File: config.mk
export PLATFORM = ihp-sg13g2
export DESIGN_NAME = cache_arbiter
export DESIGN_NICKNAME = d
export VERILOG_FILES = /design/src/rtl/lc3b_types.sv /design/src/rtl/cache_arbiter.sv
export SDC_FILE = /design/constraint.sdc
export NUM_CORES = 1
export LEC_CHECK = 0
export ABC_CLOCK_PERIOD_IN_PS = 1200
export BUFFER_PORTS_ARGS = -buffer_cell sg13g2_buf_2
export CORE_AREA = 20 20 221 224
export CTS_CLUSTER_DIAMETER = 60
export DETAILED_ROUTE_END_ITERATION = 7
export DIE_AREA = 0 0 241 244
export MAX_ROUTING_LAYER = Metal4
export PLACE_DENSITY_LB_ADDON = 0.1
export SETUP_SLACK_MARGIN = 0.05
export SLEW_MARGIN = 20
export SYNTH_ARGS = -nofsm -noshare
export SYNTH_HDL_FRONTEND = slang
export SYNTH_SLANG_ARGS = --single-unit
File: constraint.sdc
create_clock -name clk -period 1.2 [get_ports clk]
set_clock_uncertainty 0.15 [all_clocks]
set_input_delay 0.24 -clock clk [delete_from_list [all_inputs] [get_ports clk]]
set_output_delay 0.24 -clock clk [all_outputs]
set_load 0.01 [all_outputs]
File: src/rtl/lc3b_types.sv
// Shared LC-3b memory types.
//   lc3b_word  : 16-bit address/data word
//   lc3b_block : 128-bit cache line moved between a cache and physical memory
package lc3b_types;

  typedef logic [15:0]  lc3b_word;
  typedef logic [127:0] lc3b_block;

endpackage

File: src/rtl/cache_arbiter.sv
// Shares one physical-memory port between the I-cache and the D-cache with at
// most one memory operation in flight. D-cache has priority, but after
// STARVE_LIMIT consecutive D grants made while the I-cache was waiting, the
// I-cache wins the next grant.
// Ports:
//   clk, rst_n            : clock, asynchronous active-low reset
//   icache_pmem_*         : I-cache read request / response
//   dcache_pmem_*         : D-cache read/write request / response
//   pmem_*                : physical-memory port
//   state_dbg             : current FSM state (0 idle, 1 icache, 2 dcache)
//   starve_count          : starvation counter
module cache_arbiter
  import lc3b_types::*;
#(
  parameter int STARVE_LIMIT = 4
) (
  input  logic      clk,
  input  logic      rst_n,

  input  logic      icache_pmem_read,
  input  lc3b_word  icache_pmem_address,
  output lc3b_block icache_pmem_rdata,
  output logic      icache_pmem_resp,

  input  logic      dcache_pmem_read,
  input  logic      dcache_pmem_write,
  input  lc3b_word  dcache_pmem_address,
  input  lc3b_block dcache_pmem_wdata,
  output lc3b_block dcache_pmem_rdata,
  output logic      dcache_pmem_resp,

  output logic      pmem_read,
  output logic      pmem_write,
  output lc3b_word  pmem_address,
  output lc3b_block pmem_wdata,
  input  lc3b_block pmem_rdata,
  input  logic      pmem_resp,

  output logic [1:0]                        state_dbg,
  output logic [$clog2(STARVE_LIMIT+1)-1:0] starve_count
);

  localparam int CW = $clog2(STARVE_LIMIT + 1);
  localparam logic [CW-1:0] LIMIT = CW'(STARVE_LIMIT);

  typedef enum logic [1:0] {
    S_IDLE   = 2'd0,
    S_ICACHE = 2'd1,
    S_DCACHE = 2'd2
  } state_t;

  state_t    state_q, state_d;
  logic [CW-1:0] starve_q;
  lc3b_word  addr_q;
  lc3b_block wdata_q;
  logic      write_q;

  logic d_req, i_req, i_wins;

  assign d_req  = dcache_pmem_read | dcache_pmem_write;
  assign i_req  = icache_pmem_read;
  // I-cache wins when D is quiet, or when D has had its full run of grants.
  assign i_wins = i_req && (!d_req || (starve_q == LIMIT));

  // State register
  always_ff @(posedge clk or negedge rst_n) begin
    if (!rst_n) state_q <= S_IDLE;
    else        state_q <= state_d;
  end

  // Next-state logic
  always_comb begin
    state_d = state_q;
    case (state_q)
      S_IDLE: begin
        if (i_wins)     state_d = S_ICACHE;
        else if (d_req) state_d = S_DCACHE;
      end
      S_ICACHE, S_DCACHE: begin
        // Always pass through idle after a response, so a request still high
        // in that cycle is arbitrated as a fresh one.
        if (pmem_resp) state_d = S_IDLE;
      end
      default: state_d = S_IDLE;
    endcase
  end

  // Grant-time capture of the winner's operation and the starvation counter.
  // Nothing here changes while a grant is active, so requester-side changes
  // mid-operation cannot reach the memory port.
  always_ff @(posedge clk or negedge rst_n) begin
    if (!rst_n) begin
      addr_q   <= '0;
      wdata_q  <= '0;
      write_q  <= 1'b0;
      starve_q <= '0;
    end else if (state_q == S_IDLE) begin
      if (i_wins) begin
        addr_q   <= icache_pmem_address;
        wdata_q  <= '0;
        write_q  <= 1'b0;
        starve_q <= '0;
      end else if (d_req) begin
        addr_q   <= dcache_pmem_address;
        wdata_q  <= dcache_pmem_wdata;
        // Read and write together is illegal; write takes precedence.
        write_q  <= dcache_pmem_write;
        if (!i_req)                starve_q <= '0;
        else if (starve_q != LIMIT) starve_q <= starve_q + CW'(1);
      end
    end
  end

  // Output logic
  always_comb begin
    pmem_read        = 1'b0;
    pmem_write       = 1'b0;
    icache_pmem_resp = 1'b0;
    dcache_pmem_resp = 1'b0;
    case (state_q)
      S_ICACHE: begin
        pmem_read        = ~write_q;
        pmem_write       = write_q;
        icache_pmem_resp = pmem_resp;
      end
      S_DCACHE: begin
        pmem_read        = ~write_q;
        pmem_write       = write_q;
        dcache_pmem_resp = pmem_resp;
      end
      default: ;
    endcase
  end

  assign pmem_address      = addr_q;
  assign pmem_wdata        = wdata_q;
  assign icache_pmem_rdata = pmem_rdata;
  assign dcache_pmem_rdata = pmem_rdata;
  assign state_dbg         = state_q;
  assign starve_count      = starve_q;

  illegal_dcache_op: assert property (
    @(posedge clk) disable iff (!rst_n) !(dcache_pmem_read && dcache_pmem_write)
  ) else $warning("cache_arbiter: dcache read and write both high, write takes precedence");

endmodule

### Yosys cells after proc, flatten, opt, wreduce, memory -nomap -nowiden

Index checks and enable logic that the tools add are counted.
Widths: inputs -> output; s select.

* eq/ne operators: 7
* multiplexer cells: 18
* bitwise gates (word level): 2
* add/sub/neg operators: 1
* reduce and logical (&&, ||, !) cells: 9

Operators with widths (number)
* $mux 128: 2
* $mux 16: 2
* $mux 3: 4
* $mux 1: 6
* $mux 2: 3
* $ne 3x3->1 const B: 2
* $pmux 2 s2: 1
* $reduce_and 2->1: 2
* $add 3x1->3 const B: 1
* $eq 3x3->1 const B: 1
* $ne 3x1->1 const B: 1
* $reduce_and 3->1: 1
* $eq 2x1->1 const B: 1
* $eq 2x2->1 const B: 1
* $logic_not 2->1: 1
* $ne 2x1->1 const B: 1
* $reduce_bool 2->1: 1
* $reduce_or 2->1: 1
* $logic_and 1x1->1: 1
* $logic_not 1->1: 1
* $logic_or 1x1->1: 1
* $not 1->1: 1
* $or 1x1->1: 1

* logic and storage cells: 42
* register bits: 150
* output and inout bits: 409
* bits of input ports: 294

### Depth between registers and ports, before layout

Gate-level depths: netlist (run 1).

* depth after elaboration: 6
* depth in mapped cells: 9
* gate-level depth less buffers: 4

### Worst setup path before layout (run 1)

OpenSTA, ideal clock, no wires.

* path type: reg2reg
* from: register state_q[1], in the netlist state_dbg[1]
* to: register wdata_q[0], in the netlist pmem_wdata[0]
* slack: -61 ps
* library setup time: 116 ps
* stages on the path, launching flop included: 10
* data arrival time: 995 ps
* clock period less this slack: 1261 ps
* cell sequence: dfrbpq_1 > buf_8 > or2_1 > nor2_2 > buf_8 > and2_2 > buf_8 > buf_16 > buf_16 > a21o_1

* cells in the longest elaborated chain, start to end: 2

RTL lines
* start, declared: line cache_arbiter.sv:52 `state_t state_q, state_d;`
* start signal, assigned: line cache_arbiter.sv:68 `else state_q <= state_d;`
* $logic_not 2->1: line cache_arbiter.sv:97 `end else if (state_q == S_IDLE) begin`
* $reduce_and 2->1 (no line)
* end signal, assigned: line cache_arbiter.sv:105 `wdata_q <= dcache_pmem_wdata;`
* end, declared: line cache_arbiter.sv:55 `lc3b_block wdata_q;`

No other way between the ends.
A chain may end at the register's enable or synchronous reset.

### Final worst setup path (run 1)

* from: register state_q[1], in the netlist state_dbg[1]
* to: output port pmem_read

* cells in the longest elaborated chain, start to end: 3
* elaborated cells between the ends (all ways): 4
* classes of those cells: eq/ne: 2; mux: 1; reduce/logical: 1

RTL lines
* $eq 2x1->1 / $eq 2x2->1 (equally long branches): line cache_arbiter.sv:120 `case (state_q)`
* $reduce_or 2->1 (no line) (*)
* $mux 1 (*)
* end, declared: line cache_arbiter.sv:32 `output logic pmem_read,`

Mark *: on every way between the ends. The rest lies on a longest branch, timed or not.

==> reports/summary.txt, run 1 <==
reg-to-reg startpoint -> state_dbg[1]
HPWL after DPL -> 38800 um
r2r setup slk -> -0.04 ns
critical path endpoint category -> output port
multiplexer area fraction after synthesis -> 4.33%
dpl ws -> -0.415 ns
sum of routed wire segments on Metal2 -> 23800 um
Simple-Gate Fraction of Synth Area -> 10.1%
Root Buffer -> buf_8
Setup Viol. Count Final -> 127
WP data arrival -> 0.95 ns
Detailed Routing Iterations Pass 1 -> 4
final wirelength -> 49400 um
sw frac -> 24.3%
CP Data Required Time -> 0.81 ns
DR WL Metal4 -> 1660 um
Syn-to-layout area delta -> 53.9%
R2R depth -> 8
Psw -> 6.65 mW
Core Util, Final -> 53.0%
share of layout cells above drive strength 1 -> 40.7%
HP Class -> primary input to flip-flop
routed vias/inst -> 5.67
most frequent cells in the layout -> 324 x buf_2, 163 x dlygate4sd3_1, 145 x dfrbpq_1
pins over their fanout limit -> 1
RSZ-0062 raised after global routing -> yes
compound-cell area share of the yosys netlist -> 12.5%
min setup slack post-route -> -0.139 ns
Starting Density -> 34.4%
clk buf depth -> 3
Seq pwr share -> 39.6%
Vias -> 6548
Remaining DRCs -> 0
Metal3 wire length -> 23900 um
RePlAce Congestion -> 0.831
main combinational cell family by area after synthesis -> buffers and inverters
internal power -> 20.7 mW
nets -> 1440
H-tree depth -> 5
crit path launch type -> flip-flop
WL/cell -> 42.8 um
syn nets -> 1064
endpoints failing hold -> 0
Num CTS Buffers -> 49
synthesized area -> 0.0138 mm2
yosys warns -> 1
Logic pwr share -> 39.2%
worst skew pair latency -> 0.37 ns
gr usage total -> 14.7%
core area -> 0.0402 mm2
ANT cells -> 0
max cap viols -> 0
grt ovf -> 0
CTS tree -> done
XOR/XNOR Fraction of Synth Area -> 0.105%
Mapped Cells -> 770
# Taps -> 0
post-synthesis sequential area ratio -> 53.1%
Mean Syn Cell Area -> 18.0 um2
crit path to -> pmem_read
Worst Max-Slew Pin Slew -> 0.243 ns
die footprint -> 0.0588 mm2
static leakage -> 1440 nW
Crit Path Max Fanout -> 4
post-route ant nets -> 0
Clock transition at path regs -> 0.03 ns
status -> finished with violations
I/O pin count -> 703
port bufs -> 318
FMAX -> 0.747 GHz
Die Width -> 241 um
Rows -> 53
Starting DRT DRC Count -> 203
initial antenna violation count -> 0
failing checks -> fanout limit, setup timing
Yosys cell types -> 26
setup_tns -> -3.19 ns
Sink Count -> 150
Power Dens Cells -> 1290 mW/mm2
synthesized flop and latch total -> 150
fin crit period -> 1.34 ns
CP startpoint -> state_dbg[1]
Slew headroom -> 90.3%
Final period util -> 112%
vias in the first global route -> 7386
commonest non-fill, non-tap cell in the layout -> buf_2
chip height -> 244 um
worst r2r dst -> pmem_wdata[28]
pin count of the biggest net entering global routing -> 17
Slew Viols, Final -> 0
total chip power -> 27.4 mW
first-pass GRT wire length -> 66300 um
critical path type -> flip-flop to output port
clock share of power -> 21.2%
VDD IR-drop max -> 18500 uV
placed cell count -> 908
Non-Filler Instances -> 1154
logic make-up (layout without fill, tap and decap cells):
logic type,after synthesis,count (layout)
and+or+nand+nor,153,153
muxes,33,33
AOI/OAI and AO/OA,138,138
buffers and inverters,295,679
DFF,150,150
xor gates and xnor gates,1,1
metal layers:
metal	global-route usage (%)	share of wire, %
Metal4	1.53	3.4
Metal3	18.3	48
Metal5	-	0
Metal2	23.1	48
layout make-up:
| cell class | instances | area [um2] |
|---|---|---|
| clock buffer | 49 | 1500 |
| clock inverter | 10 | 54.4 |
| fill | 2128 | 18900 |
| inverter | 3 | 21.8 |
| multi-input combinational | 325 | 3740 |
| sequential | 150 | 7360 |
| timing repair buffer | 617 | 8610 |
synthesized netlist by cell type:
cell | instances | area share (%)
xor2_1 | 1 | 0.10
nand2_1 | 1 | 0.052
buf_4 | 1 | 0.10
dfrbpq_1 | 150 | 53
nor2_2 | 1 | 0.079
buf_2 | 11 | 0.72
buf_1 | 261 | 14
nor3_1 | 1 | 0.066
mux2_1 | 33 | 4.3
a21o_1 | 129 | 12
and3_1 | 1 | 0.092
a21oi_1 | 2 | 0.13
nor4_1 | 1 | 0.079
and2_2 | 1 | 0.079
inv_1 | 3 | 0.12
and2_1 | 130 | 8.5
nor3_2 | 1 | 0.12
nand2b_1 | 3 | 0.20
or2_1 | 2 | 0.13
a22oi_1 | 2 | 0.16
buf_16 | 13 | 4.3
o21ai_1 | 5 | 0.33
nand3_1 | 1 | 0.066
nor2_1 | 6 | 0.31
nor2b_1 | 4 | 0.26
buf_8 | 6 | 1.0
repair_timing:
item,4_1_cts,5_1_grt
gates resized for setup,120,20
endpoints found under the setup margin,148,158
hold buffers,163,0
setup buffers,23,10
gates cloned,0,0
endpoints found under the hold margin,148,0
pin swaps,17,7
power groups by stage:
stage               Combinational (mW)  Clock, mW  Sequential, mW
detailed placement                7.97          0            10.9
CTS                               10.5       5.87            10.9
global route                      11.4       6.13            11.0
finish                            10.7       5.80            10.9
floorplan                         4.38          0            11.1
global placement                  7.86          0            10.8
worst min path at each step:
stage,from,to,slack [ns],cells after the start
2_1_floorplan,write_q,write_q,0.14,2
3_3_place_gp,write_q,write_q,0.15,2
3_5_place_dp,write_q,write_q,0.16,2
4_1_cts,icache_pmem_read,starve_count[0],0.03,4
5_1_grt,icache_pmem_read,starve_count[0],0.04,4
6_report,icache_pmem_read,starve_count[0],0.06,4
flip-flops by register name, summed over array words and instances (netlist names):
| signal | count |
|---|---|
| pmem_address | 16 |
| pmem_wdata | 128 |
| starve_count | 3 |
| state_dbg | 2 |
| write_q | 1 |
worst max-delay path, stage by stage, from the launching register on:
cell      delay [ns]
dfrbpq_2        0.19
buf_8           0.08
xor2_1          0.11
and2_1          0.10
buf_2           0.09
stage by stage:
step / instance area [um2] / hold WS, ns
final: 21300 / 0.0557
after global routing: 21300 / 0.0400
after CTS: 21100 / 0.0281
after detailed placement: 15500 / 0.157
after global placement: 15500 / 0.154
after floorplan: 13800 / 0.136
Power figures use the tool's default switching activity.
==> inputs of run 2 (changes only) <==
Settings changed: SKIP_LAST_GASP set to 1.
==> reports/summary.txt, run 2 (same netlist as run 1, synthesis figures left out) <==
pin count of the biggest net entering global routing -> 17 (unchanged)
WL/cell -> 42.7 um (-0.13%)
CP startpoint -> state_dbg[1]
# Taps -> 0 (unchanged)
I/O pin count -> 703 (unchanged)
CP Data Required Time -> 0.81 ns (about the same)
WP data arrival -> 0.95 ns (about the same)
multi-input logic area -> 0.00374 mm2 (unchanged)
Num CTS Buffers -> 49 (unchanged)
sw frac -> 24.4% (+0.066 points)
vias in the first global route -> 7379 (-0.095%)
Power Dens Cells -> 1280 mW/mm2 (-0.10%)
Starting Density -> 34.4% (unchanged)
Fillers -> 2136 (+0.38%)
clock share of power -> 21.3% (about the same)
Metal4 Use GR -> 1.53% (unchanged)
layer with the highest usage -> Metal2
grt ovf -> 0 (unchanged)
crit-path cells -> buf_8 > xor2_1 > and2_1 > buf_2
static leakage -> 1440 nW (+0.19%)
status -> finished with violations
commonest non-fill, non-tap cell in the layout -> buf_2
Final period util -> 112% (about the same)
Rows -> 53 (unchanged)
HPWL after DPL -> 38800 um (unchanged)
Logic pwr share -> 38.8% (-0.4 points)
most frequent cells in the layout -> 324 x buf_2, 163 x dlygate4sd3_1, 145 x dfrbpq_1
Die Width -> 241 um (unchanged)
critical path type -> flip-flop to output port
post-route ant nets -> 0 (unchanged)
Slew headroom -> 90.4% (+0.10 points)
Seq pwr share -> 39.9% (+0.3 points)
dpl ws -> -0.415 ns (unchanged)
max cap viols -> 0 (unchanged)
Slew Viols, Final -> 0 (unchanged)
Largest register FFs -> 128 (unchanged)
FMAX -> 0.747 GHz (about the same)
internal power -> 20.6 mW (-0.65%)
Psw -> 6.63 mW (-0.29%)
Syn-to-layout area delta -> 53.2%
CTS tree -> done
crit path launch type -> flip-flop
Critical Path Max Stage Delay -> 0.19 ns (about the same)
routed vias/inst -> 5.64 (-0.52%)
RSZ-0062 raised after global routing -> yes
Crit Path Max Fanout -> 4 (unchanged)
fin crit period -> 1.34 ns (+0.0000410 ns)
Starting DRT DRC Count -> 202 (-0.49%)
first-pass GRT wire length -> 66200 um (-0.21%)
RePlAce Congestion -> 0.831 (unchanged)
Metal3 Resource Use GR -> 18.3% (about the same)
Clock transition at path regs -> 0.03 ns (about the same)
Crit-path slowest cell -> dfrbpq_2
Setup Viol. Count Final -> 122 (-3.9%)
Root Buffer -> buf_8
Worst Max-Slew Pin Slew -> 0.241 ns (-0.00251 ns)
failing checks -> fanout limit, setup timing
Sink Count -> 150 (unchanged)
nets -> 1440 (unchanged)
VDD IR-drop max -> 15800 uV (-15%)
gr usage total -> 14.6% (-0.027 points)
die footprint -> 0.0588 mm2 (unchanged)
initial antenna violation count -> 0 (unchanged)
Sequential Area -> 0.00736 mm2 (unchanged)
worst skew pair latency -> 0.37 ns (about the same)
min setup slack post-route -> -0.139 ns (-0.0000410 ns)
H-tree depth -> 5 (unchanged)
clk buf depth -> 3 (unchanged)
Hold Path Origin -> icache_pmem_read
chip height -> 244 um (unchanged)
core area -> 0.0402 mm2 (unchanged)
Post-DP Area -> 0.0155 mm2 (unchanged)
share of layout cells above drive strength 1 -> 40.6% (-0.17 points)
reg-to-reg startpoint -> state_dbg[0]
Final Instance Area -> 0.0212 mm2 (-0.46%)
Vias -> 6514 (-0.52%)
critical path endpoint category -> output port
port bufs -> 318 (unchanged)
GR Layer Usage Metal2 -> 23.0% (-0.068 points)
endpoints failing hold -> 0 (unchanged)
pins over their fanout limit -> 1 (unchanged)
final wirelength -> 49300 um (-0.13%)
HP Class -> primary input to flip-flop
Detailed Routing Iterations Pass 1 -> 4 (unchanged)
ANT cells -> 0 (unchanged)
Remaining DRCs -> 0 (unchanged)
## run 2: cell types whose count changed in the layout (fill, tap and decap cells not counted)
| cell | delta |
|---|---|
| buf_16 | -3 |
| buf_1 | +2 |
| buf_8 | +1 |
## run 2: power groups by stage
stage          logic [mW]  registers, mW  clock network (mW)
3_5_place_dp         7.97           10.9                   0
4_1_cts              10.2           10.9                5.87
2_1_floorplan        4.38           11.1                   0
6_report             10.6           10.9                5.79
5_1_grt              11.3           11.0                6.13
3_3_place_gp         7.86           10.8                   0
## run 2: metal layers
metal	wire length, um	share of wire [%]	vias up
Metal5	0	0	-
Metal4	1750	3.6	0
Metal3	23900	48	156
Metal2	23700	48	3229
Metal1	-	-	3129
## run 2: what timing repair did
| action | in CTS | in global routing |
|---|---|---|
| hold buffers | 163 | 0 |
| hold endpoints to repair | 148 | 0 |
| pin swaps | 15 | 8 |
| setup buffers | 23 | 10 |
| setup endpoints to repair | 148 | 158 |
| gates resized for setup | 103 | 30 |
## run 2: area by class of cell
cell class,count,area share (%)
sequential,150,34.7
timing repair buffer,617,40.2
clock inverter,10,0.257
clock buffer,49,7.10
inverter,3,0.103
multi-input combinational,325,17.7
## run 2: worst max-delay path, delay by kind of cell, from the launching register on
family / cells / cell delay [ns]
AND/OR/NAND/NOR: 1 / 0.10
XOR/XNOR: 1 / 0.11
buffers and inverters: 2 / 0.17
flip-flops: 1 / 0.19
## run 2: metrics by stage
| step | cells | utilization [%] | hold WS [ns] | power (mW) | TNS, ns |
|---|---|---|---|---|---|
| after floorplan | 770 | - | 0.136 | 15.5 | -3.64 |
| after global placement | 905 | 38.6 | 0.154 | 18.7 | -18.03 |
| after detailed placement | 908 | 38.6 | 0.157 | 18.8 | -29.06 |
| after CTS | 1149 | 52.1 | 0.0281 | 26.9 | -3.25 |
| after global routing | 1154 | 52.7 | 0.0400 | 28.4 | -9.92 |
| final | 1154 | 52.7 | 0.0527 | 27.2 | -3.38 |
## run 2: worst paths after layout
| path | slack [ns] | cells past startpoint | to |
|---|---|---|---|
| max | -0.14 | 4 | pmem_read |
| min | 0.05 | 4 | starve_count[0] |
| max reg2reg | -0.05 | 9 | pmem_wdata[105] |
| min reg2reg | 0.16 | 2 | write_q |
| max in group asynchronous | 0.33 | 5 | pmem_wdata[54] |
| min in group asynchronous | 0.08 | 2 | pmem_wdata[93] |
